==> src/rtl/ws2812b_rx.sv <==
// WS2812B line receiver: pulse-width bit decode, 24-bit GRB pixel assembly, latch-gap frame detection.
// Optional chain-LED pass-through of pulses beyond NUM_PIXELS when WS2812B_RX_FORWARD_EN is defined.
module ws2812b_rx #(
  parameter int NUM_PIXELS   = 64,
  parameter int MIN_HIGH     = 2,
  parameter int BIT_THRESH   = 7,
  parameter int MAX_HIGH     = 14,
  parameter int RESET_CYCLES = 600
) (
  input  logic        clk,
  input  logic        rst,
  input  logic        din,
  output logic [23:0] o_pixel,
  output logic        o_pixel_valid,
  output logic [5:0]  o_pixel_index,
  output logic        o_frame_done,
  output logic [6:0]  o_frame_pixels,
  output logic        o_error,
  output logic        dout
);

  localparam int HW = $clog2(MAX_HIGH + 1);
  localparam int LW = $clog2(RESET_CYCLES + 1);
  localparam logic [HW-1:0] MIN_H    = HW'(MIN_HIGH);
  localparam logic [HW-1:0] THRESH_H = HW'(BIT_THRESH);
  localparam logic [HW-1:0] MAX_H    = HW'(MAX_HIGH);
  localparam logic [LW-1:0] LATCH_AT = LW'(RESET_CYCLES - 1);
  localparam logic [6:0]    NP       = 7'(NUM_PIXELS);

  typedef enum logic [1:0] {SYNC, IDLE, HIGH, LOW} state_t;

  state_t          state, state_n;
  logic            din_m, din_s, din_d;
  logic [HW-1:0]   high_cnt, hc_n;
  logic [LW-1:0]   low_cnt, lc_n;
  logic [23:0]     shreg;
  logic [4:0]      bit_cnt;
  logic [6:0]      pix_cnt;
  logic            seen;
  logic            rise, fall;
  logic            shift, bit_v, err, discard, latch, to_sync;

  assign rise = din_s & ~din_d;
  assign fall = ~din_s & din_d;

  always_comb begin
    state_n = state;
    hc_n    = high_cnt;
    lc_n    = low_cnt;
    shift   = 1'b0;
    bit_v   = 1'b0;
    err     = 1'b0;
    discard = 1'b0;
    latch   = 1'b0;
    to_sync = 1'b0;
    case (state)
      SYNC: begin
        if (din_s) begin
          lc_n = '0;
        end else if (low_cnt == LATCH_AT) begin
          lc_n    = '0;
          state_n = IDLE;
        end else begin
          lc_n = low_cnt + LW'(1);
        end
      end
      IDLE: begin
        if (rise) begin
          state_n = HIGH;
          hc_n    = HW'(1);
        end
      end
      HIGH: begin
        if (fall) begin
          state_n = LOW;
          lc_n    = LW'(1);
          if (high_cnt < MIN_H || high_cnt >= MAX_H) begin
            err     = 1'b1;
            discard = 1'b1;
          end else begin
            shift = 1'b1;
            bit_v = (high_cnt >= THRESH_H);
          end
        end else if (high_cnt >= MAX_H) begin
          // line stuck high: framing is lost, resynchronise on a full latch gap
          err     = 1'b1;
          discard = 1'b1;
          to_sync = 1'b1;
          state_n = SYNC;
          lc_n    = '0;
        end else begin
          hc_n = high_cnt + HW'(1);
        end
      end
      LOW: begin
        if (rise) begin
          state_n = HIGH;
          hc_n    = HW'(1);
        end else if (low_cnt >= LATCH_AT) begin
          latch   = 1'b1;
          state_n = IDLE;
          lc_n    = '0;
        end else begin
          lc_n = low_cnt + LW'(1);
        end
      end
      default: state_n = SYNC;
    endcase
  end

  always_ff @(posedge clk) begin
    if (rst) begin
      state          <= SYNC;
      din_m          <= 1'b0;
      din_s          <= 1'b0;
      din_d          <= 1'b0;
      high_cnt       <= '0;
      low_cnt        <= '0;
      shreg          <= '0;
      bit_cnt        <= '0;
      pix_cnt        <= '0;
      seen           <= 1'b0;
      o_pixel        <= '0;
      o_pixel_valid  <= 1'b0;
      o_pixel_index  <= '0;
      o_frame_done   <= 1'b0;
      o_frame_pixels <= '0;
      o_error        <= 1'b0;
    end else begin
      din_m         <= din;
      din_s         <= din_m;
      din_d         <= din_s;
      state         <= state_n;
      high_cnt      <= hc_n;
      low_cnt       <= lc_n;
      o_pixel_valid <= 1'b0;
      o_frame_done  <= 1'b0;
      o_error       <= err;

      if (shift) begin
        shreg <= {shreg[22:0], bit_v};
        seen  <= 1'b1;
        if (bit_cnt == 5'd23) begin
          bit_cnt       <= '0;
          o_pixel       <= {shreg[22:0], bit_v};
          o_pixel_index <= pix_cnt[5:0];
          o_pixel_valid <= (pix_cnt < NP);
          if (pix_cnt <= NP) pix_cnt <= pix_cnt + 7'd1;
        end else begin
          bit_cnt <= bit_cnt + 5'd1;
        end
      end else if (discard) begin
        bit_cnt <= '0;
      end

      if (to_sync) begin
        pix_cnt <= '0;
        seen    <= 1'b0;
      end

      if (latch) begin
        if (seen) begin
          o_frame_done   <= 1'b1;
          o_frame_pixels <= (pix_cnt > NP) ? NP : pix_cnt;
          o_error        <= (bit_cnt != '0);
        end
        bit_cnt <= '0;
        pix_cnt <= '0;
        seen    <= 1'b0;
        shreg   <= '0;
      end
    end
  end

`ifdef WS2812B_RX_FORWARD_EN
  assign dout = (state != SYNC) && (pix_cnt >= NP) && din_s;
`else
  assign dout = 1'b0;
`endif

endmodule
==> config.mk <==
export PLATFORM = ihp-sg13g2
export DESIGN_NAME = ws2812b_rx
export DESIGN_NICKNAME = d
export VERILOG_FILES = /design/src/rtl/ws2812b_rx.sv
export SDC_FILE = /design/constraint.sdc
export NUM_CORES = 1
export LEC_CHECK = 0
export CORE_MARGIN = 24
export CORE_UTILIZATION = 40
export DETAILED_ROUTE_END_ITERATION = 7
export DONT_BUFFER_PORTS = 1
export RECOVER_POWER = 50
export SETUP_SLACK_MARGIN = 0.05
export SLEW_MARGIN = 20
export SYNTH_ARGS = -nofsm -noshare
export SYNTH_HDL_FRONTEND = slang
export SYNTH_SLANG_ARGS = --single-unit
==> constraint.sdc <==
create_clock -name clk -period 1.1 [get_ports clk]
set_input_delay 0 -clock clk [delete_from_list [all_inputs] [get_ports clk]]
set_output_delay 0 -clock clk [all_outputs]
set_load 0.02 [all_outputs]
======== Yosys cells after proc, flatten, opt, wreduce, memory -nomap -nowiden ========
Cells that the tools add are included.
storage, ports and cells
  bits in latches ......................... 0
  input port bits ......................... 3
  memory bits (read-only) ................. 0
  bits in registers ....................... 95
  memory bits (writable) .................. 0
  memories ................................ 0
  word-level logic and storage cells ...... 106
  output and inout bits ................... 41
cells by class
  shifts and indexed selects .............. 0
  reductions and logical operators ........ 17
  bitwise operators ....................... 7
  $add $sub $neg .......................... 4
  equality and inequality tests ........... 14
  $lt $le $gt $ge ......................... 7
  $mul .................................... 0
  div/mod/pow operators ................... 0
  multiplexer cells ....................... 41
operators by type and width
  cell                                                             count
  10-bit 2-to-1 mux                                                6
  10-bit one-hot mux with 3 select lines                           1
  1-bit 2-to-1 mux                                                 18
  5-bit 2-to-1 mux                                                 3
  2-bit 2-to-1 mux                                                 7
  4-bit 2-to-1 mux                                                 3
  2-bit != test, second input constant                             6
  10-bit by 1-bit adder with 10-bit output, second input constant  1
  10-bit equality test, second input constant                      1
  10-bit greater-or-equal comparator, second input constant        1
  2-bit one-hot mux with 4 select lines                            1
  4-bit one-hot mux with 2 select lines                            1
  7-bit by 1-bit adder with 7-bit output, second input constant    1
  7-bit greater-than comparator, second input constant             1
  7-bit <= comparator, second input constant                       1
  7-bit less-than comparator, second input constant                1
  7-bit 2-to-1 mux                                                 1
  3-bit != test, second input constant                             2
  3-bit AND reduction                                              2
  2-bit OR reduction                                               3
  3-bit OR reduction                                               2
  5-bit by 1-bit adder with 5-bit output, second input constant    1
  5-bit equality test, second input constant                       1
  1-bit inverter                                                   5
  16 further kinds                                                 20

======== Longest topological paths before layout ========
Gate-level depths: netlist of the first run.
  depth after elaboration ................. 7
  mapped depth ............................ 9

======== Worst setup path after synthesis of the first run ========
Ideal clock, no wire load.
  kind .................................... reg2reg
  start point ............................. register low_cnt[4]
  end point ............................... register o_frame_pixels[1]
  path slack .............................. -0.111 ns
  setup time .............................. 0.122 ns
  cell stages (with the launch flop) ...... 8
  arrival time ............................ 1.089 ns
  path through ............................ dfrbpq_1 nor2b_1 and4_1 buf_8 a22oi_1 nor3_1 buf_2 mux2_1
between the ends
  word-level cells in the longest chain between the ends .. 5
ends and longest elaborated chain
  item                                line  text
  from (decl)                         35    logic [LW-1:0] low_cnt, lc_n;
  from (signal assigned)              135   low_cnt <= lc_n;
  10-bit greater-or-equal comparator  99    end else if (low_cnt >= LATCH_AT) begin
  1-bit 2-to-1 mux                    99
  1-bit 2-to-1 mux                    96    if (rise) begin
  1-bit 2-to-1 mux                    56    case (state)
  2-bit AND reduction (no line)       -
  to (signal assigned)                164   o_frame_pixels <= (pix_cnt > NP) ? NP : pix_cnt;
  to (decl)                           17    output logic [6:0] o_frame_pixels,
Every way passes these cells.
A chain may end at the register's enable or synchronous reset.

======== Worst setup path in the final report of the first run ========
  start point ............................. register low_cnt[0]
  end point ............................... register low_cnt[1]
between the ends
  word-level cells in the longest chain between the ends .. 4
ends and longest elaborated chain
  item                                                              line
  10-bit by 1-bit adder with 10-bit output (tied with other cells)  64, 104
  10-bit 2-to-1 mux (on tied branches)                              99, 60
  10-bit 2-to-1 mux (on tied branches)                              96, 58
  10-bit one-hot mux with 3 select lines *                          56
Every way passes the cells marked *; elsewhere a longest branch is shown, timed or not. The select of a mux whose other input is x is not followed.

==> impl_metrics.json, run 1 <==
{
  "yosysMostFrequentCell": "dfrbpq_1",
  "synth_area_sq_um": 8829,
  "synth_cell_types": 40,
  "synth_simple_gate_area_share": 0.2353,
  "tns_ps": -3298,
  "endpoint_kind": "flop",
  "max_clock_freq_mhz": 835.9,
  "hold_viol": 0,
  "area_growth_pct": 36.13,
  "ios": 44,
  "synth-seq-cells": 95,
  "gr-total-overflow": 0,
  "seq_area_frac_synth": 0.5271,
  "cpMostUsedCell": "buf_1",
  "worstSetupPathType": "reg2reg",
  "violations": "max-fanout violations, negative setup slack",
  "yosys_warnings": 1,
  "rsz0062_at_grt": "yes",
  "ir_drop_v": 0.05835,
  "io_buffers": 0,
  "dp_cells": 663,
  "cp_num_buf_inv": 4,
  "drv_fanout": 2,
  "cts-root-buf": "buf_8",
  "grt_pass1_wl_mm": 26.00,
  "die_y_um": 196.6,
  "fin_util": 0.5641,
  "antenna_found_initial": 0,
  "synth_area_per_cell_sq_um": 17.38,
  "drtIter0Drc": 220,
  "cp_max_fo": 8,
  "vias_per_cell": 5.418,
  "min_period_over_period": 1.088,
  "ys_top_cells_by_count": "dfrbpq_1, nand2_1, a21oi_1",
  "die_w_um": 196.6,
  "arrival_ps": 1350,
  "cts_made_buffers": 17,
  "cp_num_cells": 9,
  "via_count": 3982,
  "outcome": "finished with violations",
  "nNetsFinal": 725,
  "cpMaxStageDelayCell": "a221oi_1",
  "avgRoutedWirePerCell_um": 22.16,
  "required_ps": 1260,
  "fin_area_sq_um": 12020,
  "drc": 0,
  "critPathMaxStageDelay_ps": 190,
  "synth_compound_area_frac": 0.1354,
  "setup_viol": 66,
  "crit_path_cell_trace": "nand3_1 -> nor3_2 -> buf_1 -> buf_1 -> buf_1 -> a221oi_1 -> buf_4 -> a21oi_2 -> o21ai_1",
  "ys_top_cells_by_area": "dfrbpq_1, nand2_1, a21oi_2",
  "cts.htree.levels": 4,
  "drtPass1Iterations": 5,
  "fin_skew_ps": 13.14,
  "pre_cts_ws_ps": -141.6,
  "syn_inst": 508,
  "rows": 38,
  "power_leakage_nw": 666.3,
  "placed_cell_area_sq_um": 10060,
  "cts_tree": "built",
  "grt_pass1_vias": 4125,
  "cts_num_sinks": 95,
  "critPathLaunchType": "flop",
  "antenna_cells": 0,
  "finalWirelength_mm": 16.29,
  "synth_comb_area_leader": "simple AND/OR/NAND/NOR gates",
  "drv_cap": 0,
  "clkLatencyLatePin_ps": 300,
  "cp_top_family": "buffers and inverters",
  "yosysTopAreaCellShare": 0.5271,
  "maxSlewHeadroom": 0.9039,
  "grt_max_degree": 62,
  "synth_top_area_cell": "dfrbpq_1",
  "drive_gt1_frac": 0.3061,
  "n_tap_cell": 0,
  "synth-xor-area-share": 0.01151,
  "reg2reg_depth": 9,
  "die-area_sq_um": 38640,
  "synthMuxAreaShare": 0.01439,
  "clk_pin_slew_ps": 30,
  "final.min_clock_period_ps": 1196,
  "hpwl_mm": 11.56,
  "cts.path.max_buffers": 2,
  "ys_dominant_reg_cell": "dfrbpq_1",
  "drtAntennaViolNets": 0,
  "gp_congestion": 0.4885,
  "start_util": 0.4144,
  "cellPowerDensity_nw_per_um2": 687.5,
  "whs_path_depth": 2,
  "power_mw": 8.263,
  "worst_hold_slack_ps": 131.3,
  "core_area_sq_um": 21300,
  "grt_use_total": 0.05770,
  "worst_hold_path_type": "in2reg",
  "fin_ws_ps": -96.29,
  "slew_viol_final": 0,
  "worst_slew_pin_slew_ps": 240.9,
  "stdcell_count": 735
}
final timing paths:
kind | end | slack, ps | startpoint
min | din_s | 130 | rst
min reg2reg | shreg[3] | 310 | shreg[2]
max | low_cnt[1] | -100 | low_cnt[0]
max reg2reg | low_cnt[1] | -100 | low_cnt[0]
area by class of cell:
class	instances	area, sq um
Fill cell	1127	9286
Sequential cell	95	4665
Multi-Input combinational cell	354	3877
Timing Repair Buffer	138	1813
Clock buffer	31	851.0
Tie cell	96	696.7
Inverter	20	110.7
Clock inverter	1	5.443
layer usage:
layer   vias to the layer above  routed length [um]  global-route usage
Metal3                      105                6523             0.08779
Metal1                     2138                   -                   -
Metal4                        0                 478           0.0004555
Metal5                        -                   0                   0
Metal2                     1739                9284              0.1493
cells in the final DEF, fill, tap and decap left out, drive strengths merged, types with 8 or more instances in the layout:
cell type    instances
a21oi               76
and2                 8
nor2                26
nor2b               18
buf                153
dfrbpq              95
inv                 21
tiehi               95
nand2              114
nand3               15
nor3                16
dlygate4sd3         16
o21ai               18
worst register-to-register path, stage by stage, from the launching register on:
cell and delay (ps):
dfrbpq_1 180, nand3_1 80, nor3_2 50, buf_1 70, buf_1 60, buf_1 60
a221oi_1 190, buf_4 190, a21oi_2 70, o21ai_1 110
report_power, final:
group	internal, mW	switching, mW	total, mW
combinational	0.0620	0.114	0.176
sequential	4.69	0.00420	4.69
clock	2.32	1.07	3.39
total	7.07	1.19	8.26
cell families after synthesis:
group,after synthesis
compound gates,108
xor+xnor,7
buf+inv,57
flops,95
mux,7
other cells,2
simple gates,232
sequential cells by signal, summed over array words and instances, names as in the netlist:
register	cells
o_pixel	24
shreg	23
low_cnt	10
o_frame_pixels	7
pix_cnt	7
o_pixel_index	6
bit_cnt	5
high_cnt	4
state	2
din_d	1
din_m	1
din_s	1
o_error	1
o_frame_done	1
o_pixel_valid	1
seen	1
repair_timing:
item / 4_1_cts / 5_1_grt
hold buffers: 15 / 2
setup buffers: 18 / 8
gates resized for setup: 72 / 38
setup endpoints to repair: 91 / 92
pin swaps: 37 / 21
hold endpoints to repair: 55 / 47
No activity file was read; power rests on OpenSTA's default activity.
==> run 2: changes to the inputs <==
--- a/config.mk
+++ b/config.mk
@@ -5,7 +5,7 @@
 export SDC_FILE = /design/constraint.sdc
 export NUM_CORES = 1
 export LEC_CHECK = 0
-export CORE_MARGIN = 24
+export CORE_MARGIN = 17
 export CORE_UTILIZATION = 40
 export DETAILED_ROUTE_END_ITERATION = 7
 export DONT_BUFFER_PORTS = 1
==> constraint.sdc (replaced) <==
create_clock -name clk -period 1 [get_ports clk]
set_input_delay 0 -clock clk [delete_from_list [all_inputs] [get_ports clk]]
set_output_delay 0 -clock clk [all_outputs]
set_load 0.02 [all_outputs]
==> run 2 against run 1 <==
The flow still finishes with violations (max-fanout violations, negative setup slack). Maximum frequency decreased by 3.1%. Largest power group unchanged. Sequential cell count is the same. Power rose by 10%. Utilization rose by 0.94 points. Largest cell class unchanged. Setup slack got worse by 140 ps. Die area down 14%.
==> impl_metrics.json, run 2 (synthesis results as in run 1) <==
{
  "fin_area_sq_um": 12180,
  "metal2_length_mm": 9.182,
  "vias_per_cell": 5.316,
  "routed.top_layer": "Metal4",
  "core_area_sq_um": 21240,
  "power.internal_mw": 7.795,
  "p_clk_frac": 0.410,
  "cts.path.max_buffers": 2,
  "grt_use_total": 0.06743,
  "ir_drop_v": 0.01760,
  "clkLatencyLatePin_ps": 310,
  "avgRoutedWirePerCell_um": 21.34,
  "die_y_um": 182.6,
  "max_clock_freq_mhz": 809.9,
  "wl_metal3_mm": 6.546,
  "grt_max_degree": 62,
  "clk_pin_slew_ps": 30,
  "gp_congestion": 0.4659,
  "required_ps": 1180,
  "start_util": 0.4158,
  "drc": 0,
  "gr-total-overflow": 0,
  "cts.htree.levels": 4,
  "cellPowerDensity_nw_per_um2": 748.5,
  "fin_ws_ps": -234.7,
  "finalWirelength_mm": 16.13,
  "worst_slew_pin_slew_ps": 212.4,
  "arrival_ps": 1410,
  "endpoint_kind": "flop",
  "antenna_cells": 0,
  "via_count": 4019,
  "io_buffers": 0,
  "ios": 44,
  "largest_reg_flops": 24,
  "outcome": "finished with violations",
  "cts_tree": "built",
  "drive_gt1_frac": 0.3056,
  "violations": "max-fanout violations, negative setup slack",
  "nNetsFinal": 746,
  "cts_num_sinks": 95,
  "regMostFlops": "o_pixel",
  "grt_pass1_vias": 4250,
  "wl_metal4_um": 403,
  "crit_end": "low_cnt[5]",
  "die-area_sq_um": 33330,
  "layout_commonest_cell": "buf_1",
  "drv_cap": 0,
  "grt_pass1_wl_mm": 26.44,
  "maxSlewHeadroom": 0.9153,
  "switching_power_mw": 1.322,
  "die_w_um": 182.6,
  "worstSetupPathType": "reg2reg",
  "drtPass1Iterations": 4,
  "n_tap_cell": 0,
  "worst_hold_path_type": "in2reg",
  "hold_viol": 0,
  "hpwl_mm": 11.16,
  "critPathLaunchType": "flop",
  "rsz0062_at_grt": "yes",
  "p_seq_frac": 0.566,
  "cts_made_buffers": 17,
  "reg_top3": "o_pixel (24), shreg (23), low_cnt (10)",
  "rows": 38,
  "drtAntennaViolNets": 0,
  "power_leakage_nw": 656.4,
  "reg2reg_from": "low_cnt[3]",
  "tns_ps": -14760,
  "final.min_clock_period_ps": 1235,
  "crit_start": "low_cnt[3]",
  "setup_viol": 92,
  "drv_fanout": 2,
  "antenna_found_initial": 0,
  "cts-root-buf": "buf_8",
  "min_period_over_period": 1.235,
  "fin_skew_ps": 11.86,
  "mostFrequentLayoutCells": "buf_1, tiehi, dfrbpq_1",
  "r2r_slack_ps": -230,
  "placed_cell_area_sq_um": 10290,
  "area_growth_pct": 37.96,
  "reg2reg_depth": 8,
  "drtIter0Drc": 237,
  "switching_share": 0.1450,
  "pwr-share-comb": 0.024,
  "slew_viol_final": 0,
  "r2r-end": "low_cnt[5]",
  "cp_max_fo": 3
}
## run 2: worst max-delay path: stages, from the launching register on
cell	delay [ps]
dfrbpq_2	200
a21oi_2	60
o21ai_1	110
buf_2	110
a221oi_1	200
buf_1	120
buf_2	90
nand4_1	120
a21oi_1	90
## run 2: metal layers
metal	vias to the layer above	global-route usage
Metal5	-	0
Metal4	0	0
Metal3	73	0.1021
Metal2	1772	0.1761
Metal1	2174	-
## run 2: stage by stage
| stage | util | power, mW | hold slack (ps) | worst slack [ps] | cells |
|---|---|---|---|---|---|
| 2_1_floorplan | - | 5.337 | 90.13 | -167.2 | 602 |
| 3_3_place_gp | 0.4845 | 5.335 | 91.03 | -195.8 | 677 |
| 3_5_place_dp | 0.4845 | 5.338 | 91.32 | -217.1 | 677 |
| 4_1_cts | 0.5646 | 9.135 | -222.1 | -198.5 | 746 |
| 5_1_grt | 0.5736 | 9.370 | 114.4 | -334.8 | 756 |
| 6_report | 0.5736 | 9.117 | 122.6 | -234.7 | 756 |
## run 2: timing repair
action                                  CTS  global route
hold buffers                              5             2
endpoints found under the setup margin   92            92
gates resized for setup                  80            16
setup buffers                            32            13
pin swaps                                65            24
endpoints found under the hold margin    55            51
## run 2: cell type report
cell class / instances / area, sq um
Fill cell: 1099 / 9056
Clock buffer: 31 / 851.0
Clock inverter: 1 / 5.443
Sequential cell: 95 / 4667
Multi-Input combinational cell: 354 / 3866
Timing Repair Buffer: 159 / 1985
Inverter: 20 / 108.9
Tie cell: 96 / 696.7
## run 2: how the worst min path moves through the flow
stage,startpoint,to,slack [ps],cells past startpoint
after floorplan,din,din_m,90,1
after global placement,din,din_m,90,1
after detailed placement,din,din_m,90,1
after CTS,rst,low_cnt[6],-220,1
after global routing,rst,din_m,110,2
final,rst,din_m,120,2
## run 2: power by group through the flow
| stage | Combinational (mW) | Sequential [mW] | Clock, mW |
|---|---|---|---|
| floorplan | 0.126 | 5.21 | 0 |
| finish | 0.215 | 5.16 | 3.74 |
| global placement | 0.126 | 5.21 | 0 |
| global route | 0.236 | 5.16 | 3.98 |
| CTS | 0.161 | 5.16 | 3.81 |
| detailed placement | 0.129 | 5.21 | 0 |
